--- config.mk ---
export PLATFORM = ihp-sg13g2
export DESIGN_NAME = mem_stage_flat
export DESIGN_NICKNAME = d
export VERILOG_FILES = /design/src/rtl/mem_stage_pkg.sv /design/src/rtl/mem_stage_if.sv /design/src/rtl/dmem_handshake.sv /design/src/rtl/mem_stage.sv /design/src/flat_wrapper.sv
export SDC_FILE = /design/constraint.sdc
export NUM_CORES = 1
export LEC_CHECK = 0
export BUFFER_PORTS_ARGS = -buffer_cell sg13g2_buf_2
export CAP_MARGIN = 15
export CORE_MARGIN = 24
export CORE_UTILIZATION = 44
export CTS_BUF_LIST = sg13g2_buf_2 sg13g2_buf_4 sg13g2_buf_8
export DETAILED_ROUTE_END_ITERATION = 6
export HOLD_SLACK_MARGIN = 0.08
export PLACE_DENSITY = 0.71
export SETUP_SLACK_MARGIN = 0.3
export SLEW_MARGIN = 40
export SYNTH_ARGS = -nofsm -noshare
export SYNTH_HDL_FRONTEND = slang
export SYNTH_SLANG_ARGS = --single-unit
--- constraint.sdc ---
create_clock -name clk -period 3.46 [get_ports clk]
set_input_delay 0.173 -clock clk [delete_from_list [all_inputs] [get_ports clk]]
set_output_delay 0.173 -clock clk [all_outputs]
set_load 0.01 [all_outputs]
--- src/rtl/mem_stage_pkg.sv ---
// Shared types and constants for the memory stage.
// Imported by the stage, its handshake and the dmem interface.
package mem_stage_pkg;

  localparam int DATA_W = 32;
  localparam int REG_W  = 5;

  localparam logic [0:0] ST_IDLE   = 1'b0;
  localparam logic [0:0] ST_ACCESS = 1'b1;

  localparam logic [1:0] WORD_ALIGN = 2'b00;

  typedef struct packed {
    logic              mem_read;
    logic              mem_write;
    logic              branch;
    logic              reg_write;
    logic              mem_to_reg;
    logic              zero;
    logic [DATA_W-1:0] target;
    logic [DATA_W-1:0] alu;
    logic [DATA_W-1:0] wdata;
    logic [REG_W-1:0]  wreg;
  } ex_mem_t;

  function automatic logic is_aligned(
    input logic [DATA_W-1:0] a
  );
    return a[1:0] == WORD_ALIGN;
  endfunction

endpackage

--- src/rtl/mem_stage_if.sv ---
// Request/acknowledge bus between the memory stage
// and a variable-latency data memory.
interface mem_stage_if
  import mem_stage_pkg::*;
();

  logic              odmem_req;
  logic              odmem_we;
  logic [DATA_W-1:0] odmem_addr;
  logic [DATA_W-1:0] odmem_wdata;
  logic              idmem_ack;
  logic [DATA_W-1:0] idmem_rdata;

  modport master (
    output odmem_req,
    output odmem_we,
    output odmem_addr,
    output odmem_wdata,
    input  idmem_ack,
    input  idmem_rdata
  );

  modport slave (
    input  odmem_req,
    input  odmem_we,
    input  odmem_addr,
    input  odmem_wdata,
    output idmem_ack,
    output idmem_rdata
  );

endinterface

--- src/rtl/dmem_handshake.sv ---
// IDLE/ACCESS sequencer for the data memory bus with a
// bounded wait; reports done/abort back to the stage.
module dmem_handshake
  import mem_stage_pkg::*;
#(
  parameter int TIMEOUT = 16
) (
  input  logic              clk,
  input  logic              rstn,
  input  logic              start,
  input  logic              we,
  input  logic [DATA_W-1:0] addr,
  input  logic [DATA_W-1:0] wdata,
  output logic              done,
  output logic              abort,
  output logic              stall,
  mem_stage_if.master       dmem
);

  logic [0:0] state;
  logic [7:0] cnt;
  logic       busy;

  assign busy  = state == ST_ACCESS;
  assign done  = busy & dmem.idmem_ack;
  assign stall = busy & ~dmem.idmem_ack;
  assign abort = stall
               & (cnt == 8'(TIMEOUT - 1));

  // Bus fields come straight from EX/MEM, which is
  // frozen by the stall until the ack edge.
  assign dmem.odmem_req   = busy;
  assign dmem.odmem_we    = we;
  assign dmem.odmem_addr  = addr;
  assign dmem.odmem_wdata = wdata;

  always_ff @(posedge clk) begin
    if (rstn) begin
      state <= ST_IDLE;
      cnt   <= '0;
    end else if (start) begin
      state <= ST_ACCESS;
      cnt   <= '0;
    end else if (done | abort) begin
      state <= ST_IDLE;
      cnt   <= '0;
    end else if (busy) begin
      cnt   <= cnt + 8'd1;
    end
  end

endmodule

--- src/rtl/mem_stage.sv ---
// Memory pipeline stage: EX/MEM register, branch resolve,
// data memory access and the MEM/WB register.
module mem_stage
  import mem_stage_pkg::*;
#(
  parameter int TIMEOUT = 16
) (
  input  logic              clk,
  input  logic              rstn,
  input  logic              iValid,
  input  logic              iSig_MemRead,
  input  logic              iSig_MemWrite,
  input  logic              iSig_Branch,
  input  logic              iSig_RegWrite,
  input  logic              iSig_MemtoReg,
  input  logic [DATA_W-1:0] iadder_branch_result,
  input  logic              iALU_zero,
  input  logic [DATA_W-1:0] iALU_result,
  input  logic [DATA_W-1:0] iregfile_read_2,
  input  logic [REG_W-1:0]  ireg_write_reg,
  output logic              oStall,
  output logic              oPCSrc,
  output logic [DATA_W-1:0] obranch_target,
  mem_stage_if.master       dmem,
  output logic              oWB_valid,
  output logic              oWB_RegWrite,
  output logic              oWB_MemtoReg,
  output logic [DATA_W-1:0] oWB_read_data,
  output logic [DATA_W-1:0] oWB_ALU_result,
  output logic [REG_W-1:0]  oWB_write_reg,
  output logic              oMisaligned,
  output logic              oBusErr
);

  ex_mem_t em;
  logic    em_valid;
  logic    accept;
  logic    start;
  logic    done;
  logic    abort;
  logic    em_mem;
  logic    em_mis;
  logic    retire;

  assign accept = iValid & ~oStall;

  // Aligned memory ops enter ACCESS on their capture
  // edge, so the bus is busy the very next cycle.
  assign start = accept
               & (iSig_MemRead | iSig_MemWrite)
               & is_aligned(iALU_result);

  assign em_mem = em.mem_read | em.mem_write;
  assign em_mis = em_valid & em_mem
                & ~is_aligned(em.alu);
  assign retire = (em_valid & ~em_mem)
                | em_mis | done | abort;

  assign oPCSrc = em_valid & em.branch & em.zero;
  assign obranch_target = em.target;

  dmem_handshake #(
    .TIMEOUT(TIMEOUT)
  ) u_hs (
    .clk   (clk),
    .rstn  (rstn),
    .start (start),
    .we    (em.mem_write),
    .addr  (em.alu),
    .wdata (em.wdata),
    .done  (done),
    .abort (abort),
    .stall (oStall),
    .dmem  (dmem)
  );

  always_ff @(posedge clk) begin
    if (rstn) begin
      em       <= '0;
      em_valid <= 1'b0;
    end else if (accept) begin
      em <= '{
        mem_read:   iSig_MemRead,
        mem_write:  iSig_MemWrite,
        branch:     iSig_Branch,
        reg_write:  iSig_RegWrite,
        mem_to_reg: iSig_MemtoReg,
        zero:       iALU_zero,
        target:     iadder_branch_result,
        alu:        iALU_result,
        wdata:      iregfile_read_2,
        wreg:       ireg_write_reg
      };
      em_valid <= 1'b1;
    end else if (~oStall | abort) begin
      em_valid <= 1'b0;
    end
  end

  always_ff @(posedge clk) begin
    if (rstn) begin
      oWB_valid      <= 1'b0;
      oWB_RegWrite   <= 1'b0;
      oWB_MemtoReg   <= 1'b0;
      oWB_read_data  <= '0;
      oWB_ALU_result <= '0;
      oWB_write_reg  <= '0;
      oMisaligned    <= 1'b0;
      oBusErr        <= 1'b0;
    end else begin
      oWB_valid <= retire;
      if (retire) begin
        oWB_RegWrite   <= em.reg_write
                        & ~em.mem_write
                        & ~em_mis & ~abort;
        oWB_MemtoReg   <= em.mem_to_reg;
        oWB_read_data  <= (done & em.mem_read)
                        ? dmem.idmem_rdata : '0;
        oWB_ALU_result <= em.alu;
        oWB_write_reg  <= em.wreg;
      end
      if (em_mis) oMisaligned <= 1'b1;
      if (abort)  oBusErr     <= 1'b1;
    end
  end

endmodule

--- src/flat_wrapper.sv ---
// flat-port wrapper written by rule: the top's interface ports become plain ports
module mem_stage_flat import mem_stage_pkg::*;
#(
  parameter int TIMEOUT = 16
)
  (clk, rstn, iValid, iSig_MemRead, iSig_MemWrite, iSig_Branch, iSig_RegWrite, iSig_MemtoReg, iadder_branch_result, iALU_zero, iALU_result, iregfile_read_2, ireg_write_reg, oStall, oPCSrc, obranch_target, oWB_valid, oWB_RegWrite, oWB_MemtoReg, oWB_read_data, oWB_ALU_result, oWB_write_reg, oMisaligned, oBusErr, dmem_odmem_req, dmem_odmem_we, dmem_odmem_addr, dmem_odmem_wdata, dmem_idmem_ack, dmem_idmem_rdata);
  mem_stage_if dmem_i ();
  input  logic clk;
  input  logic rstn;
  input  logic iValid;
  input  logic iSig_MemRead;
  input  logic iSig_MemWrite;
  input  logic iSig_Branch;
  input  logic iSig_RegWrite;
  input  logic iSig_MemtoReg;
  input  logic [DATA_W-1:0] iadder_branch_result;
  input  logic iALU_zero;
  input  logic [DATA_W-1:0] iALU_result;
  input  logic [DATA_W-1:0] iregfile_read_2;
  input  logic [REG_W-1:0] ireg_write_reg;
  output logic oStall;
  output logic oPCSrc;
  output logic [DATA_W-1:0] obranch_target;
  output logic oWB_valid;
  output logic oWB_RegWrite;
  output logic oWB_MemtoReg;
  output logic [DATA_W-1:0] oWB_read_data;
  output logic [DATA_W-1:0] oWB_ALU_result;
  output logic [REG_W-1:0] oWB_write_reg;
  output logic oMisaligned;
  output logic oBusErr;
  output wire logic [$bits(dmem_i.odmem_req)-1:0] dmem_odmem_req;
  output wire logic [$bits(dmem_i.odmem_we)-1:0] dmem_odmem_we;
  output wire logic [$bits(dmem_i.odmem_addr)-1:0] dmem_odmem_addr;
  output wire logic [$bits(dmem_i.odmem_wdata)-1:0] dmem_odmem_wdata;
  input wire logic [$bits(dmem_i.idmem_ack)-1:0] dmem_idmem_ack;
  input wire logic [$bits(dmem_i.idmem_rdata)-1:0] dmem_idmem_rdata;
  assign dmem_odmem_req = dmem_i.odmem_req;
  assign dmem_odmem_we = dmem_i.odmem_we;
  assign dmem_odmem_addr = dmem_i.odmem_addr;
  assign dmem_odmem_wdata = dmem_i.odmem_wdata;
  assign dmem_i.idmem_ack = dmem_idmem_ack;
  assign dmem_i.idmem_rdata = dmem_idmem_rdata;
  mem_stage #(.TIMEOUT(TIMEOUT)) u_core (.clk(clk), .rstn(rstn), .iValid(iValid), .iSig_MemRead(iSig_MemRead), .iSig_MemWrite(iSig_MemWrite), .iSig_Branch(iSig_Branch), .iSig_RegWrite(iSig_RegWrite), .iSig_MemtoReg(iSig_MemtoReg), .iadder_branch_result(iadder_branch_result), .iALU_zero(iALU_zero), .iALU_result(iALU_result), .iregfile_read_2(iregfile_read_2), .ireg_write_reg(ireg_write_reg), .oStall(oStall), .oPCSrc(oPCSrc), .obranch_target(obranch_target), .dmem(dmem_i), .oWB_valid(oWB_valid), .oWB_RegWrite(oWB_RegWrite), .oWB_MemtoReg(oWB_MemtoReg), .oWB_read_data(oWB_read_data), .oWB_ALU_result(oWB_ALU_result), .oWB_write_reg(oWB_write_reg), .oMisaligned(oMisaligned), .oBusErr(oBusErr));
endmodule
==> flow_summary.html, run 1 <==
<table>
<tr><th>Metric</th><th>Value</th></tr>
<tr><th colspan="2">STA</th></tr>
<tr><td>Worst Skew</td><td>0.00456 ns</td></tr>
<tr><td>Number of setup violations in the final report</td><td>0</td></tr>
<tr><td>Post-route clock period utilization</td><td>51.0%</td></tr>
<tr><td>Fmax achieved</td><td>approximately 570 MHz</td></tr>
<tr><td>Worst slew pin tran</td><td>~0.47 ns</td></tr>
<tr><td>Setup repair after global routing missed its margin</td><td>false</td></tr>
<tr><td>Final Slew Violations</td><td>0</td></tr>
<tr><td>Number of hold violations in the final report</td><td>0</td></tr>
<tr><td>Headroom to the max-slew limit</td><td>81.3%</td></tr>
<tr><td>Max-fanout violation count</td><td>1</td></tr>
<tr><td>Hold WS</td><td>0.149 ns</td></tr>
<tr><td>Post-route setup TNS</td><td>0 ns</td></tr>
<tr><td>Setup slack of the critical path after layout</td><td>1.69 ns</td></tr>
<tr><td>Period minus WS final</td><td>1.77 ns</td></tr>
<tr><th colspan="2">Power</th></tr>
<tr><td>Power per cell area</td><td>228 nW/um2</td></tr>
<tr><td>Part of the total power dissipated in sequential elements</td><td>59.9%</td></tr>
<tr><td>Comb pwr share</td><td>8.4%</td></tr>
<tr><td>Clock share of power</td><td>31.7%</td></tr>
<tr><td>P_int</td><td>~4.4 mW</td></tr>
<tr><td>Psw</td><td>0.846 mW</td></tr>
<tr><td>Worst ir drop on vdd</td><td>4.04 mV</td></tr>
<tr><td>Static Leak</td><td>959 nW</td></tr>
<tr><td>Switching share of power</td><td>between 15 and 20%</td></tr>
<tr><th colspan="2">Global route</th></tr>
<tr><td>Wire length of the first global-routing pass</td><td>61.2 mm</td></tr>
<tr><td>Global-route usage over all layers</td><td>a little under a tenth</td></tr>
<tr><td>Remaining Overflow, GRT</td><td>0</td></tr>
<tr><td>Vias in the first global route</td><td>8290</td></tr>
<tr><td>Antenna violations before repair</td><td>0</td></tr>
<tr><td>Maximum number of pins on one net before global-route repair</td><td>17</td></tr>
<tr><th colspan="2">Worst hold path</th></tr>
<tr><td>Worst min-delay path class</td><td>input port to flip-flop</td></tr>
<tr><th colspan="2">Synth</th></tr>
<tr><td>Predominant post-synthesis flop cell</td><td>sg13g2_dfrbpq_1</td></tr>
<tr><td>Compound-gate portion of the synthesized area</td><td>8.22%</td></tr>
<tr><td>Dominant combinational cell family by area after synthesis</td><td>simple AND/OR/NAND/NOR gates</td></tr>
<tr><td>Proportion of synthesized area in mux cells</td><td>between 4 and 5%</td></tr>
<tr><td>Mean instance size in the synthesized netlist</td><td>roughly 17 um2</td></tr>
<tr><td>Number of flip-flops and latches in the synthesized netlist</td><td>191</td></tr>
<tr><td>Cell area after synthesis</td><td>16000 um2</td></tr>
<tr><td>Sequential element share of the synthesized area</td><td>58.6%</td></tr>
<tr><td>Simple-gate share of the synthesized area</td><td>18.1%</td></tr>
<tr><td>Share of the synthesized area in the top cell type</td><td>roughly three fifths</td></tr>
<tr><td>Ranking of synthesized cells by instance count</td><td>sg13g2_nand2_1 (246), sg13g2_dfrbpq_1 (191), sg13g2_buf_1 (141), sg13g2_a21oi_1 (108), sg13g2_nor2b_1 (78)</td></tr>
<tr><td>Main area contributors after synthesis</td><td>sg13g2_dfrbpq_1 (59%), sg13g2_nand2_1 (11%), sg13g2_buf_1 (6.4%), sg13g2_a21oi_1 (6.1%), sg13g2_mux2_1 (4.4%)</td></tr>
<tr><td>Gate count after technology mapping</td><td>940</td></tr>
<tr><td>Xor and xnor area share after synthesis</td><td>0.727%</td></tr>
<tr><td>Unique masters post-synth</td><td>29</td></tr>
<tr><td>Synthesis Warnings</td><td>1</td></tr>
<tr><td>Biggest area consumer among synthesized cells</td><td>sg13g2_dfrbpq_1</td></tr>
<tr><td>Most frequently used cell type in the post-synthesis netlist</td><td>sg13g2_nand2_1</td></tr>
<tr><th colspan="2">Clock network</th></tr>
<tr><td>Clock insertion delay at the later pin of the skew report</td><td>around 0.3 ns</td></tr>
<tr><td>Number of clock sinks seen by CTS</td><td>191</td></tr>
<tr><td>H-tree level count</td><td>5</td></tr>
<tr><td>CTS Buffer Depth</td><td>3</td></tr>
<tr><td>Clock tree from TritonCTS</td><td>built</td></tr>
<tr><td>Clock transition at the registers of the reported paths</td><td>0.03 ns</td></tr>
<tr><td>Number of buffers added by the clock tree synthesis step</td><td>between 40 and 50</td></tr>
<tr><td>Clock root cell</td><td>sg13g2_buf_8</td></tr>
<tr><th colspan="2">Cells and area</th></tr>
<tr><td>Number of standard cells in the layout, taps in and fillers out</td><td>1560</td></tr>
<tr><td>N_diodes</td><td>0</td></tr>
<tr><td>Register with the most flip-flops</td><td>u_core.em</td></tr>
<tr><td>Area growth, synth to finish</td><td>43.0%</td></tr>
<tr><td>Share of layout cells above drive strength 1</td><td>a little under a quarter</td></tr>
<tr><td>Nets</td><td>1704</td></tr>
<tr><td>Largest register FFs</td><td>between 70 and 80</td></tr>
<tr><th colspan="2">Die</th></tr>
<tr><td>Core outline area</td><td>35300 um2</td></tr>
<tr><td>Initial core utilization</td><td>45.3%</td></tr>
<tr><td>Tap cell count</td><td>0</td></tr>
<tr><td>Full die area</td><td>56900 um2</td></tr>
<tr><td>Die H</td><td>239 um</td></tr>
<tr><td>Placement Rows</td><td>49</td></tr>
<tr><td>Number of top-level pins</td><td>317</td></tr>
<tr><td>Width of the chip</td><td>239 um</td></tr>
<tr><th colspan="2">Setup path</th></tr>
<tr><td>Startpoint class of the critical path</td><td>flip-flop</td></tr>
<tr><td>Highest cell delay on the worst timing path</td><td>0.29 ns</td></tr>
<tr><td>Cell occurring most often along the worst timing path</td><td>sg13g2_buf_1</td></tr>
<tr><td>Worst-path maximum fanout</td><td>8</td></tr>
<tr><td>CP max-delay cell</td><td>sg13g2_nand4_1</td></tr>
<tr><td>Critical path start-end classification</td><td>flip-flop to flip-flop</td></tr>
<tr><td>Required time of the critical path</td><td>3.64 ns</td></tr>
<tr><td>CP Capture Type</td><td>flip-flop</td></tr>
<tr><td>CP cell instances</td><td>and4_1 -&gt; nand4_1 -&gt; and3_1 -&gt; buf_1 -&gt; buf_1 -&gt; mux2_1</td></tr>
<tr><td>CP Data Arrival Time</td><td>1.95 ns</td></tr>
<tr><th colspan="2">Placed design</th></tr>
<tr><td>Setup Slack @ Placement</td><td>around 1.7 ns</td></tr>
<tr><td>Dpl cells</td><td>between 1000 and 1500</td></tr>
<tr><td>Weighted congestion reported at the end of routability-driven placement</td><td>0.607</td></tr>
<tr><td>Half-perimeter wire length of the detailed placement result</td><td>30.2 mm</td></tr>
<tr><td>Number of port buffers</td><td>316</td></tr>
<tr><th colspan="2">Outcome</th></tr>
<tr><td>Violated checks</td><td>fanout limit</td></tr>
<tr><td>Outcome</td><td>complete, but fails checks</td></tr>
<tr><th colspan="2">Route</th></tr>
<tr><td>Total detailed-routing wirelength</td><td>~41 mm</td></tr>
<tr><td>Initial DRC count</td><td>between 400 and 500</td></tr>
<tr><td>Vias</td><td>7724</td></tr>
<tr><td>Post-DRT Antenna Nets</td><td>0</td></tr>
<tr><td>Remaining routing DRC violations</td><td>0</td></tr>
<tr><td>Average via count per standard cell</td><td>4.95</td></tr>
<tr><td>Iteration count of the initial detailed-routing pass</td><td>4</td></tr>
<tr><td>Routed WL per cell</td><td>26.3 um</td></tr>
<tr><th colspan="2">Job</th></tr>
<tr><td>Total of max-cap violations</td><td>0</td></tr>
</table>
[worst max-delay path, delay by kind of cell, from the launching register on]
| kind | cells | cell delay, ns |
|---|---|---|
| buffers and inverters | 2 | 0.43 |
| flip-flops | 1 | 0.24 |
| multiplexers | 1 | 0.17 |
| AND/OR/NAND/NOR | 3 | 0.82 |
[cell families after synthesis]
kind of cell / count (synthesis)
and+or+nand+nor: 365
DFF: 191
xor gates and xnor gates: 8
muxes: 39
other: 1
AOI/OAI and AO/OA: 144
buffers and inverters: 192
[layout by cell type (no fill, tap or decap), drive strengths merged, types with 4 or more instances in the layout]
cell type	n
buf	446
nor2b	79
tiehi	191
xnor2	6
o21ai	34
nor2	10
dfrbpq	191
inv	37
nand2	246
mux2	39
a21oi	108
and2	10
dlygate4sd3	139
nand3	4
[power by group through the flow]
stage                     logic, mW  clock network [mW]  registers, mW
after global routing          0.477                1.78           3.12
after detailed placement      0.327                   0           3.14
after CTS                     0.426                1.68           3.12
after global placement        0.323                   0           3.14
after floorplan               0.213                   0           3.13
final                         0.436                1.65           3.12
[layer usage]
metal   track usage (%)  wire length, um  vias to the layer above
Metal4            0.128              700                        0
Metal1                -                -                     4108
Metal3             15.8            19300                      117
Metal5                0                0                        -
Metal2             22.3            20900                     3499
[area by class of cell]
class,count,area [um2]
Multi-Input combinational cell,556,5030
Clock buffer,49,1160
Tie cell,191,1390
Inverter,36,196
Timing Repair Buffer,536,5720
Clock inverter,1,5.44
Fill cell,1680,12400
Sequential cell,191,9360
[metrics by stage]
stage	total power [mW]	instance area, um2	utilization, %
2_1_floorplan	3.35	17400	-
3_3_place_gp	3.46	19400	55.0
3_5_place_dp	3.47	19400	55.0
4_1_cts	5.22	22900	64.7
5_1_grt	5.38	22900	64.7
6_report	5.20	22900	64.7
[path summary, 6_finish.rpt]
path	start	endpoint	slack, ns	cells past startpoint
setup / recovery	u_core.u_hs.dmem.odmem_req	u_core.oWB_ALU_result[25]	1.69	6
hold / removal	iALU_result[1]	u_core.u_hs.dmem.odmem_req	0.15	4
setup reg to reg	u_core.u_hs.dmem.odmem_req	u_core.oWB_ALU_result[25]	1.69	6
hold reg to reg	u_core.em[2]	u_core.em[2]	0.29	2
[timing repair]
item | in CTS | in global routing
setup buffers | 0 | 0
hold endpoints to repair | 141 | 0
hold buffers | 139 | 0
resized for setup | 0 | 0
Power figures use the tool's default switching activity.
==> run 2: changes to the inputs <==
- ABC_AREA: unset -> 1
- clock period: 3.46 -> 1.65 ns (I/O delays scaled with it)
==> run 2 against run 1 <==
  * Sequential power rose by 120%
  * Sequential share of layout area decreased by 2.5 points
  * Combinational power rose to 3.4 times the previous value
  * Critical path type unchanged
  * Worst setup slack got worse by 1.3 ns
  * Flip-flop and latch count did not move
  * Clock power is 110% higher
  * Final cell count rose by 15%
  * Die area rose by 4.6%
  * The flow still finishes with violations (fanout limit)
  * Global-route usage rose by 0.85 points
  * Non-clock buffer count is 65 higher
==> flow_summary.html, run 2 <==
<table>
<tr><th>Metric</th><th>Value</th></tr>
<tr><th colspan="2">Outcome</th></tr>
<tr><td>Outcome</td><td>complete, but fails checks</td></tr>
<tr><td>Violated checks</td><td>fanout limit</td></tr>
<tr><th colspan="2">Setup path</th></tr>
<tr><td>CP Data Arrival Time</td><td>approximately 1.5 ns</td></tr>
<tr><td>CP Capture Type</td><td>flip-flop</td></tr>
<tr><td>Worst-path maximum fanout</td><td>7</td></tr>
<tr><td>Critical path start-end classification</td><td>flip-flop to flip-flop</td></tr>
<tr><td>Required time of the critical path</td><td>1.84 ns</td></tr>
<tr><td>Startpoint class of the critical path</td><td>flip-flop</td></tr>
<tr><th colspan="2">Cells and area</th></tr>
<tr><td>Share of layout cells above drive strength 1</td><td>23.5%</td></tr>
<tr><td>Commonest cells after routing, fill and taps aside</td><td>sg13g2_buf_2 (340), sg13g2_tiehi (191), sg13g2_dfrbpq_1 (188), sg13g2_inv_1 (182), sg13g2_dlygate4sd3_1 (141)</td></tr>
<tr><td>Area growth, synth to finish</td><td>44.0%</td></tr>
<tr><td>Largest register FFs</td><td>75</td></tr>
<tr><td>Fillcell total</td><td>1850</td></tr>
<tr><td>N_diodes</td><td>0</td></tr>
<tr><td>Register with the most flip-flops</td><td>u_core.em</td></tr>
<tr><td>Final instance area</td><td>24300 um2</td></tr>
<tr><td>Nets</td><td>1939</td></tr>
<tr><td>Most frequent standard cell in the layout excluding fill and tap cells</td><td>sg13g2_buf_2</td></tr>
<tr><th colspan="2">Clock network</th></tr>
<tr><td>CTS Buffer Depth</td><td>3</td></tr>
<tr><td>Clock root cell</td><td>sg13g2_buf_8</td></tr>
<tr><td>Clock transition at the registers of the reported paths</td><td>0.03 ns</td></tr>
<tr><td>Number of clock sinks seen by CTS</td><td>approximately 190</td></tr>
<tr><td>Clock tree from TritonCTS</td><td>built</td></tr>
<tr><td>Number of buffers added by the clock tree synthesis step</td><td>a little under 50</td></tr>
<tr><td>H-tree level count</td><td>5</td></tr>
<tr><td>Clock insertion delay at the later pin of the skew report</td><td>0.31 ns</td></tr>
<tr><th colspan="2">Global route</th></tr>
<tr><td>Maximum number of pins on one net before global-route repair</td><td>17</td></tr>
<tr><td>Remaining Overflow, GRT</td><td>0</td></tr>
<tr><td>Global-route usage over all layers</td><td>10.2%</td></tr>
<tr><td>Wire length of the first global-routing pass</td><td>a little under 70 mm</td></tr>
<tr><td>Antenna violations before repair</td><td>0</td></tr>
<tr><td>Vias in the first global route</td><td>between 9000 and 10000</td></tr>
<tr><th colspan="2">Placed design</th></tr>
<tr><td>Number of port buffers</td><td>~320</td></tr>
<tr><td>Half-perimeter wire length of the detailed placement result</td><td>33.6 mm</td></tr>
<tr><td>Weighted congestion reported at the end of routability-driven placement</td><td>0.595</td></tr>
<tr><td>Placed cell area</td><td>20700 um2</td></tr>
<tr><th colspan="2">Power</th></tr>
<tr><td>Static Leak</td><td>1030 nW</td></tr>
<tr><td>Post-layout power</td><td>11.8 mW</td></tr>
<tr><td>Power per cell area</td><td>between 400 and 500 nW/um2</td></tr>
<tr><td>Worst ir drop on vdd</td><td>5.88 mV</td></tr>
<tr><th colspan="2">STA</th></tr>
<tr><td>Final Slew Violations</td><td>0</td></tr>
<tr><td>Max-fanout violation count</td><td>1</td></tr>
<tr><td>Post-route clock period utilization</td><td>between 70% and 80%</td></tr>
<tr><td>Worst slew pin tran</td><td>roughly 0.28 ns</td></tr>
<tr><td>Number of setup violations in the final report</td><td>0</td></tr>
<tr><td>Post-route setup TNS</td><td>0 ns</td></tr>
<tr><td>Headroom to the max-slew limit</td><td>88.7%</td></tr>
<tr><td>Period minus WS final</td><td>1.29 ns</td></tr>
<tr><td>Setup repair after global routing missed its margin</td><td>false</td></tr>
<tr><td>Number of hold violations in the final report</td><td>0</td></tr>
<tr><td>Fmax achieved</td><td>~800 MHz</td></tr>
<tr><td>Worst Skew</td><td>0.00535 ns</td></tr>
<tr><th colspan="2">Synth</th></tr>
<tr><td>Most frequently used cell type in the post-synthesis netlist</td><td>sg13g2_dfrbpq_1</td></tr>
<tr><td>Mean instance size in the synthesized netlist</td><td>14.9 um2</td></tr>
<tr><td>Sequential element share of the synthesized area</td><td>55.4%</td></tr>
<tr><td>Main area contributors after synthesis</td><td>sg13g2_dfrbpq_1 (55%), sg13g2_a21oi_1 (6.4%), sg13g2_buf_1 (6.4%), sg13g2_o21ai_1 (5.9%), sg13g2_inv_1 (5.8%)</td></tr>
<tr><td>Gate count after technology mapping</td><td>1132</td></tr>
<tr><td>Number of flip-flops and latches in the synthesized netlist</td><td>191</td></tr>
<tr><td>Predominant post-synthesis flop cell</td><td>sg13g2_dfrbpq_1</td></tr>
<tr><td>Biggest area consumer among synthesized cells</td><td>sg13g2_dfrbpq_1</td></tr>
<tr><td>Synthesis Warnings</td><td>1</td></tr>
<tr><td>Ranking of synthesized cells by instance count</td><td>sg13g2_dfrbpq_1 (191), sg13g2_inv_1 (181), sg13g2_buf_1 (148), sg13g2_nand2_1 (134), sg13g2_a21oi_1 (120)</td></tr>
<tr><td>Cell area after synthesis</td><td>between 15000 and 20000 um2</td></tr>
<tr><td>Share of the synthesized area in the top cell type</td><td>55.4%</td></tr>
<tr><td>Unique masters post-synth</td><td>25</td></tr>
<tr><th colspan="2">Route</th></tr>
<tr><td>Average via count per standard cell</td><td>between 5 and 6</td></tr>
<tr><td>Remaining routing DRC violations</td><td>0</td></tr>
<tr><td>Total detailed-routing wirelength</td><td>roughly 47 mm</td></tr>
<tr><td>Initial DRC count</td><td>548</td></tr>
<tr><td>Vias</td><td>9173</td></tr>
<tr><td>Iteration count of the initial detailed-routing pass</td><td>4</td></tr>
<tr><td>Routed WL per cell</td><td>26.0 um</td></tr>
<tr><td>Post-DRT Antenna Nets</td><td>0</td></tr>
<tr><th colspan="2">Die</th></tr>
<tr><td>Tap cell count</td><td>0</td></tr>
<tr><td>Width of the chip</td><td>244 um</td></tr>
<tr><td>Number of top-level pins</td><td>around 320</td></tr>
<tr><td>Initial core utilization</td><td>44.8%</td></tr>
<tr><td>Placement Rows</td><td>a little over 50</td></tr>
<tr><td>Full die area</td><td>59500 um2</td></tr>
<tr><td>Die H</td><td>244 um</td></tr>
<tr><td>Core outline area</td><td>between 30000 and 40000 um2</td></tr>
<tr><th colspan="2">Worst hold path</th></tr>
<tr><td>Worst min-delay path class</td><td>input port to flip-flop</td></tr>
<tr><th colspan="2">Job</th></tr>
<tr><td>Total of max-cap violations</td><td>0</td></tr>
</table>
==> run 2: cell count changes after synthesis, moves of 39 or more <==
cell and change:
sg13g2_inv_1 +145, sg13g2_mux2_1 -39, sg13g2_nand2_1 -112, sg13g2_nand4_1 +69
sg13g2_nor2_1 +76, sg13g2_nor2b_1 -47, sg13g2_o21ai_1 +76
==> run 2: cell type report <==
cell class	count	area (um2)	area share [%]
timing repair buffer	601	6380	26.2
tie	191	1390	5.70
inverter	183	1000	4.12
multi-input combinational	579	5040	20.7
clock inverter	1	5.44	0.0224
sequential	191	9360	38.5
clock buffer	49	1160	4.75
==> run 2: through the flow <==
| stage | setup WS [ns] | instances | util (%) | hold slack [ns] |
|---|---|---|---|---|
| after global routing | 0.267 | 1795 | 64.4 | 0.119 |
| final | 0.365 | 1795 | 64.4 | 0.125 |
| after CTS | 0.284 | 1787 | 64.0 | 0.109 |
| after global placement | 0.239 | 1590 | 54.7 | 0.241 |
| after floorplan | 0.500 | 1322 | - | 0.182 |
| after detailed placement | 0.161 | 1590 | 54.7 | 0.245 |
==> run 2: critical path, cell delays in order, from the launching register on <==
cell and delay, ns:
sg13g2_dfrbpq_1 0.19, sg13g2_nand3_1 0.15, sg13g2_nor2_1 0.12, sg13g2_nand2_2 0.12
sg13g2_nand3_1 0.13, sg13g2_buf_1 0.10, sg13g2_buf_1 0.07, sg13g2_buf_1 0.07
sg13g2_buf_2 0.10, sg13g2_nand2_1 0.05, sg13g2_nor2b_1 0.07
==> run 2: routing by layer <==
metal / GRT usage [%] / routed length (um) / vias up / share of wire, %
Metal5: 0 / 0 / - / 0
Metal4: 0.250 / 1560 / 0 / 3.3
Metal3: 16.0 / 20500 / 233 / 44
Metal2: 25.7 / 24500 / 4163 / 53
Metal1: - / - / 4777 / -
==> run 2: path summary, 6_finish.rpt <==
check | startpoint | to | slack [ns] | depth (start not counted)
setup / recovery | u_core.u_hs.cnt[2] | u_core.oWB_read_data[4] | 0.36 | 10
hold / removal | iValid | u_core.em_valid | 0.12 | 4
setup reg to reg | u_core.u_hs.cnt[2] | u_core.oWB_read_data[4] | 0.36 | 10
hold reg to reg | u_core.obranch_target[11] | u_core.obranch_target[11] | 0.28 | 2
==> run 2: kinds of logic (layout without fill, tap and decap cells) <==
logic type / Yosys count / in the layout / share of synthesized area [%]
other: 1 / 191 / 0.0429
xor gates and xnor gates: 3 / 3 / 0.258
and+or+nand+nor: 346 / 346 / 17.2
DFF: 191 / 191 / 55.4
buffers and inverters: 361 / 834 / 14.8
AOI/OAI and AO/OA: 230 / 230 / 12.3
==> run 2: report_power, final <==
part           internal, mW  total (mW)  switching [mW]
Combinational         0.726        1.48           0.754
Clock                  2.18        3.48            1.31
Sequential             6.69        6.83           0.135
==> run 2: what timing repair did <==
action / in CTS / in global routing
resized for setup: 8 / 33
setup buffers: 6 / 8
pin swaps: 1 / 5
hold buffers: 141 / 0
endpoints found under the setup margin: 78 / 99
hold endpoints to repair: 141 / 0
==> run 3: changes to the inputs <==
- clock period: 1.65 -> 1.2 ns (I/O delays scaled with it)
==> run 3 against run 2 <==
  * The run still ends with fanout limit unresolved
  * Cell area is 14% higher
  * Critical endpoint is now u_core.em[19]
  * Worst setup slack worse by 0.30 ns
  * Sequential share of layout area is 4.6 points lower
  * Clock skew is 0.0042 ns higher
  * Total power is 44% higher
  * Clock power is 41% higher
  * Largest cell class unchanged
  * Final cell count is 3.1% higher
  * First-iteration DRC count is 46% higher
  * Count of clock-buffer cells in the layout is 1 higher
  * Hold slack worse by 0.017 ns
  * Register-to-register slack worse by 0.30 ns
  * Highest routed layer is now Metal5
  * Via count is 7.7% higher
==> flow_summary.html, run 3 (synthesis results as in run 2) <==
<table>
<tr><th>Metric</th><th>Value</th></tr>
<tr><th colspan="2">Outcome</th></tr>
<tr><td>Outcome</td><td>complete, but fails checks</td></tr>
<tr><td>Violated checks</td><td>fanout limit</td></tr>
<tr><th colspan="2">Die</th></tr>
<tr><td>Tap cell count</td><td>0</td></tr>
<tr><td>Placement Rows</td><td>51</td></tr>
<tr><td>Die H</td><td>around 240 um</td></tr>
<tr><td>Core outline area</td><td>~38000 um2</td></tr>
<tr><td>Full die area</td><td>59500 um2</td></tr>
<tr><td>Number of top-level pins</td><td>around 320</td></tr>
<tr><td>Initial core utilization</td><td>between 40 and 50%</td></tr>
<tr><td>Width of the chip</td><td>roughly 240 um</td></tr>
<tr><th colspan="2">Power</th></tr>
<tr><td>Comb pwr share</td><td>15.9%</td></tr>
<tr><td>Power per cell area</td><td>615 nW/um2</td></tr>
<tr><td>Worst ir drop on vdd</td><td>9.03 mV</td></tr>
<tr><td>Static Leak</td><td>931 nW</td></tr>
<tr><td>Psw</td><td>3.31 mW</td></tr>
<tr><td>Part of the total power dissipated in sequential elements</td><td>55.3%</td></tr>
<tr><td>Switching share of power</td><td>19.5%</td></tr>
<tr><td>Clock share of power</td><td>between 20 and 30%</td></tr>
<tr><td>P_int</td><td>13.7 mW</td></tr>
<tr><th colspan="2">Setup path</th></tr>
<tr><td>Startpoint of the worst-slack reg-to-reg timing path</td><td>u_core.u_hs.dmem.odmem_req</td></tr>
<tr><td>Critical Path Start</td><td>u_core.u_hs.dmem.odmem_req</td></tr>
<tr><td>Worst path top cell family by delay</td><td>buffers and inverters</td></tr>
<tr><td>CP cell instances</td><td>inv_8 -&gt; o21ai_1 -&gt; buf_4 -&gt; buf_16 -&gt; buf_16 -&gt; buf_16 -&gt; o21ai_1 -&gt; a21oi_1</td></tr>
<tr><td>Crit path buffers/inverters</td><td>5</td></tr>
<tr><td>Destination of the worst register-to-register timing path</td><td>u_core.em[19]</td></tr>
<tr><td>Critical path start-end classification</td><td>flip-flop to flip-flop</td></tr>
<tr><td>CP Capture Type</td><td>flip-flop</td></tr>
<tr><td>Worst-path maximum fanout</td><td>8</td></tr>
<tr><td>Cell occurring most often along the worst timing path</td><td>sg13g2_buf_16</td></tr>
<tr><td>Flop2flop setup slack</td><td>0.07 ns</td></tr>
<tr><td>Highest cell delay on the worst timing path</td><td>0.22 ns</td></tr>
<tr><td>CP Data Arrival Time</td><td>1.29 ns</td></tr>
<tr><td>Startpoint class of the critical path</td><td>flip-flop</td></tr>
<tr><td>Required time of the critical path</td><td>1.36 ns</td></tr>
<tr><td>CP max-delay cell</td><td>sg13g2_dfrbpq_2</td></tr>
<tr><td>Worst reg2reg path depth</td><td>8</td></tr>
<tr><th colspan="2">Route</th></tr>
<tr><td>Routed WL per cell</td><td>28.7 um</td></tr>
<tr><td>Remaining routing DRC violations</td><td>0</td></tr>
<tr><td>Total detailed-routing wirelength</td><td>approximately 53 mm</td></tr>
<tr><td>Initial DRC count</td><td>801</td></tr>
<tr><td>Vias</td><td>9882</td></tr>
<tr><td>Post-DRT Antenna Nets</td><td>0</td></tr>
<tr><td>Average via count per standard cell</td><td>5.34</td></tr>
<tr><td>Iteration count of the initial detailed-routing pass</td><td>5</td></tr>
<tr><th colspan="2">Cells and area</th></tr>
<tr><td>N_diodes</td><td>0</td></tr>
<tr><td>Commonest cells after routing, fill and taps aside</td><td>sg13g2_buf_2 (339), sg13g2_tiehi (191), sg13g2_dfrbpq_1 (186), sg13g2_inv_1 (180), sg13g2_dlygate4sd3_1 (140)</td></tr>
<tr><td>Area used by sequential logic in the layout</td><td>9370 um2</td></tr>
<tr><td>Final instance area</td><td>about 28000 um2</td></tr>
<tr><td>Nets</td><td>between 1500 and 2000</td></tr>
<tr><td>Largest register FFs</td><td>75</td></tr>
<tr><td>Fillcell total</td><td>1549</td></tr>
<tr><td>Final Core Density</td><td>73.2%</td></tr>
<tr><td>Number of standard cells in the layout, taps in and fillers out</td><td>1851</td></tr>
<tr><td>Area growth, synth to finish</td><td>63.5%</td></tr>
<tr><td>Area used by multi-input combinational logic</td><td>5350 um2</td></tr>
<tr><td>Most frequent standard cell in the layout excluding fill and tap cells</td><td>sg13g2_buf_2</td></tr>
<tr><td>Share of layout cells above drive strength 1</td><td>between 30% and 40%</td></tr>
<tr><td>Register with the most flip-flops</td><td>u_core.em</td></tr>
<tr><th colspan="2">STA</th></tr>
<tr><td>Post-route setup TNS</td><td>0 ns</td></tr>
<tr><td>Setup repair after global routing missed its margin</td><td>true</td></tr>
<tr><td>Worst Skew</td><td>around 0.0096 ns</td></tr>
<tr><td>Fmax achieved</td><td>882 MHz</td></tr>
<tr><td>Final Slew Violations</td><td>0</td></tr>
<tr><td>Worst slew pin tran</td><td>0.194 ns</td></tr>
<tr><td>Post-route clock period utilization</td><td>94.5%</td></tr>
<tr><td>Max-fanout violation count</td><td>1</td></tr>
<tr><td>Number of setup violations in the final report</td><td>0</td></tr>
<tr><td>Period minus WS final</td><td>1.13 ns</td></tr>
<tr><td>Setup slack of the critical path after layout</td><td>0.0665 ns</td></tr>
<tr><td>Headroom to the max-slew limit</td><td>slightly above 90%</td></tr>
<tr><td>Number of hold violations in the final report</td><td>0</td></tr>
<tr><th colspan="2">Job</th></tr>
<tr><td>Total of max-cap violations</td><td>0</td></tr>
<tr><th colspan="2">Clock network</th></tr>
<tr><td>Clock insertion delay at the later pin of the skew report</td><td>0.31 ns</td></tr>
<tr><td>Clock transition at the registers of the reported paths</td><td>0.03 ns</td></tr>
<tr><td>Number of clock sinks seen by CTS</td><td>around 190</td></tr>
<tr><td>H-tree level count</td><td>5</td></tr>
<tr><td>Count of hold-fix buffers inserted at cts</td><td>140</td></tr>
<tr><td>CTS Buffer Depth</td><td>3</td></tr>
<tr><td>Clock tree from TritonCTS</td><td>built</td></tr>
<tr><td>Number of buffers added by the clock tree synthesis step</td><td>49</td></tr>
<tr><td>Clock root cell</td><td>sg13g2_buf_8</td></tr>
<tr><th colspan="2">Placed design</th></tr>
<tr><td>Half-perimeter wire length of the detailed placement result</td><td>34.3 mm</td></tr>
<tr><td>Placed cell area</td><td>21500 um2</td></tr>
<tr><td>Setup Slack @ Placement</td><td>-0.0337 ns</td></tr>
<tr><td>Dpl cells</td><td>approximately 1600</td></tr>
<tr><td>Number of port buffers</td><td>316</td></tr>
<tr><td>Weighted congestion reported at the end of routability-driven placement</td><td>a little under 0.6</td></tr>
<tr><th colspan="2">Global route</th></tr>
<tr><td>Wire length of the first global-routing pass</td><td>74.5 mm</td></tr>
<tr><td>Antenna violations before repair</td><td>0</td></tr>
<tr><td>Maximum number of pins on one net before global-route repair</td><td>17</td></tr>
<tr><td>Remaining Overflow, GRT</td><td>0</td></tr>
<tr><td>Global-route usage over all layers</td><td>11.1%</td></tr>
<tr><td>Vias in the first global route</td><td>9812</td></tr>
<tr><th colspan="2">Worst hold path</th></tr>
<tr><td>Capture endpoint of the worst hold path</td><td>u_core.em_valid</td></tr>
<tr><td>Worst min-delay path class</td><td>input port to flip-flop</td></tr>
<tr><td>Worst Hold Launch</td><td>dmem_idmem_ack</td></tr>
<tr><td>Number of cells on the worst hold path</td><td>5</td></tr>
</table>
## run 3: changes by cell type in the layout (fill, tap and decap cells not counted), sizes merged
| cell | before | now |
|---|---|---|
| buf | 509 | 566 |
| dlygate4sd3 | 141 | 140 |
## run 3: per-stage QoR
step           total power [mW]  hold slack [ns]
5_1_grt                    17.5           0.0811
2_1_floorplan              10.5            0.153
6_report                   17.0            0.108
3_5_place_dp               11.3            0.237
3_3_place_gp               11.2            0.236
4_1_cts                    16.8           0.0803
## run 3: worst min-delay path, cell delays in order
cell            delay, ns
sg13g2_buf_2         0.07
sg13g2_nor2_2        0.04
sg13g2_buf_1         0.09
sg13g2_nand3_1       0.06
sg13g2_a21oi_1       0.05
## run 3: repair_timing
action,4_1_cts,5_1_grt
setup endpoints to repair,189,193
resized for setup,205,49
hold endpoints to repair,144,1
setup buffers,27,14
pin swaps,24,19
## run 3: layout make-up
class | instances | share of cell area, %
Clock inverter | 1 | 0.0197
Timing Repair Buffer | 656 | 33.8
Clock buffer | 50 | 4.21
Tie cell | 191 | 5.02
Sequential cell | 191 | 33.9
Multi-Input combinational cell | 579 | 19.4
Inverter | 183 | 3.72
## run 3: power groups by stage
stage / Clock, mW / Sequential [mW] / Combinational (mW)
after floorplan: 0 / 9.43 / 1.05
after detailed placement: 0 / 9.45 / 1.81
after global placement: 0 / 9.43 / 1.78
after global routing: 5.18 / 9.43 / 2.91
after CTS: 4.87 / 9.38 / 2.52
final: 4.90 / 9.40 / 2.71
## run 3: metal layers
layer	GRT usage (%)	share of wire (%)	wire [um]	up-vias
Metal5	0	0.053	28	-
Metal4	0.279	5.5	2940	4
Metal3	16.7	42	22000	409
Metal2	28.7	53	28000	4575
Metal1	-	-	-	4894
## run 3: worst max path at each step
stage,to,slack (ns),cells past startpoint
2_1_floorplan,u_core.oWB_ALU_result[29],0.07,12
3_3_place_gp,u_core.oWB_ALU_result[3],-0.01,8
3_5_place_dp,u_core.oWB_ALU_result[4],-0.03,8
4_1_cts,u_core.oWB_read_data[13],0.11,10
5_1_grt,u_core.obranch_target[13],0.01,8
6_report,u_core.em[19],0.07,8
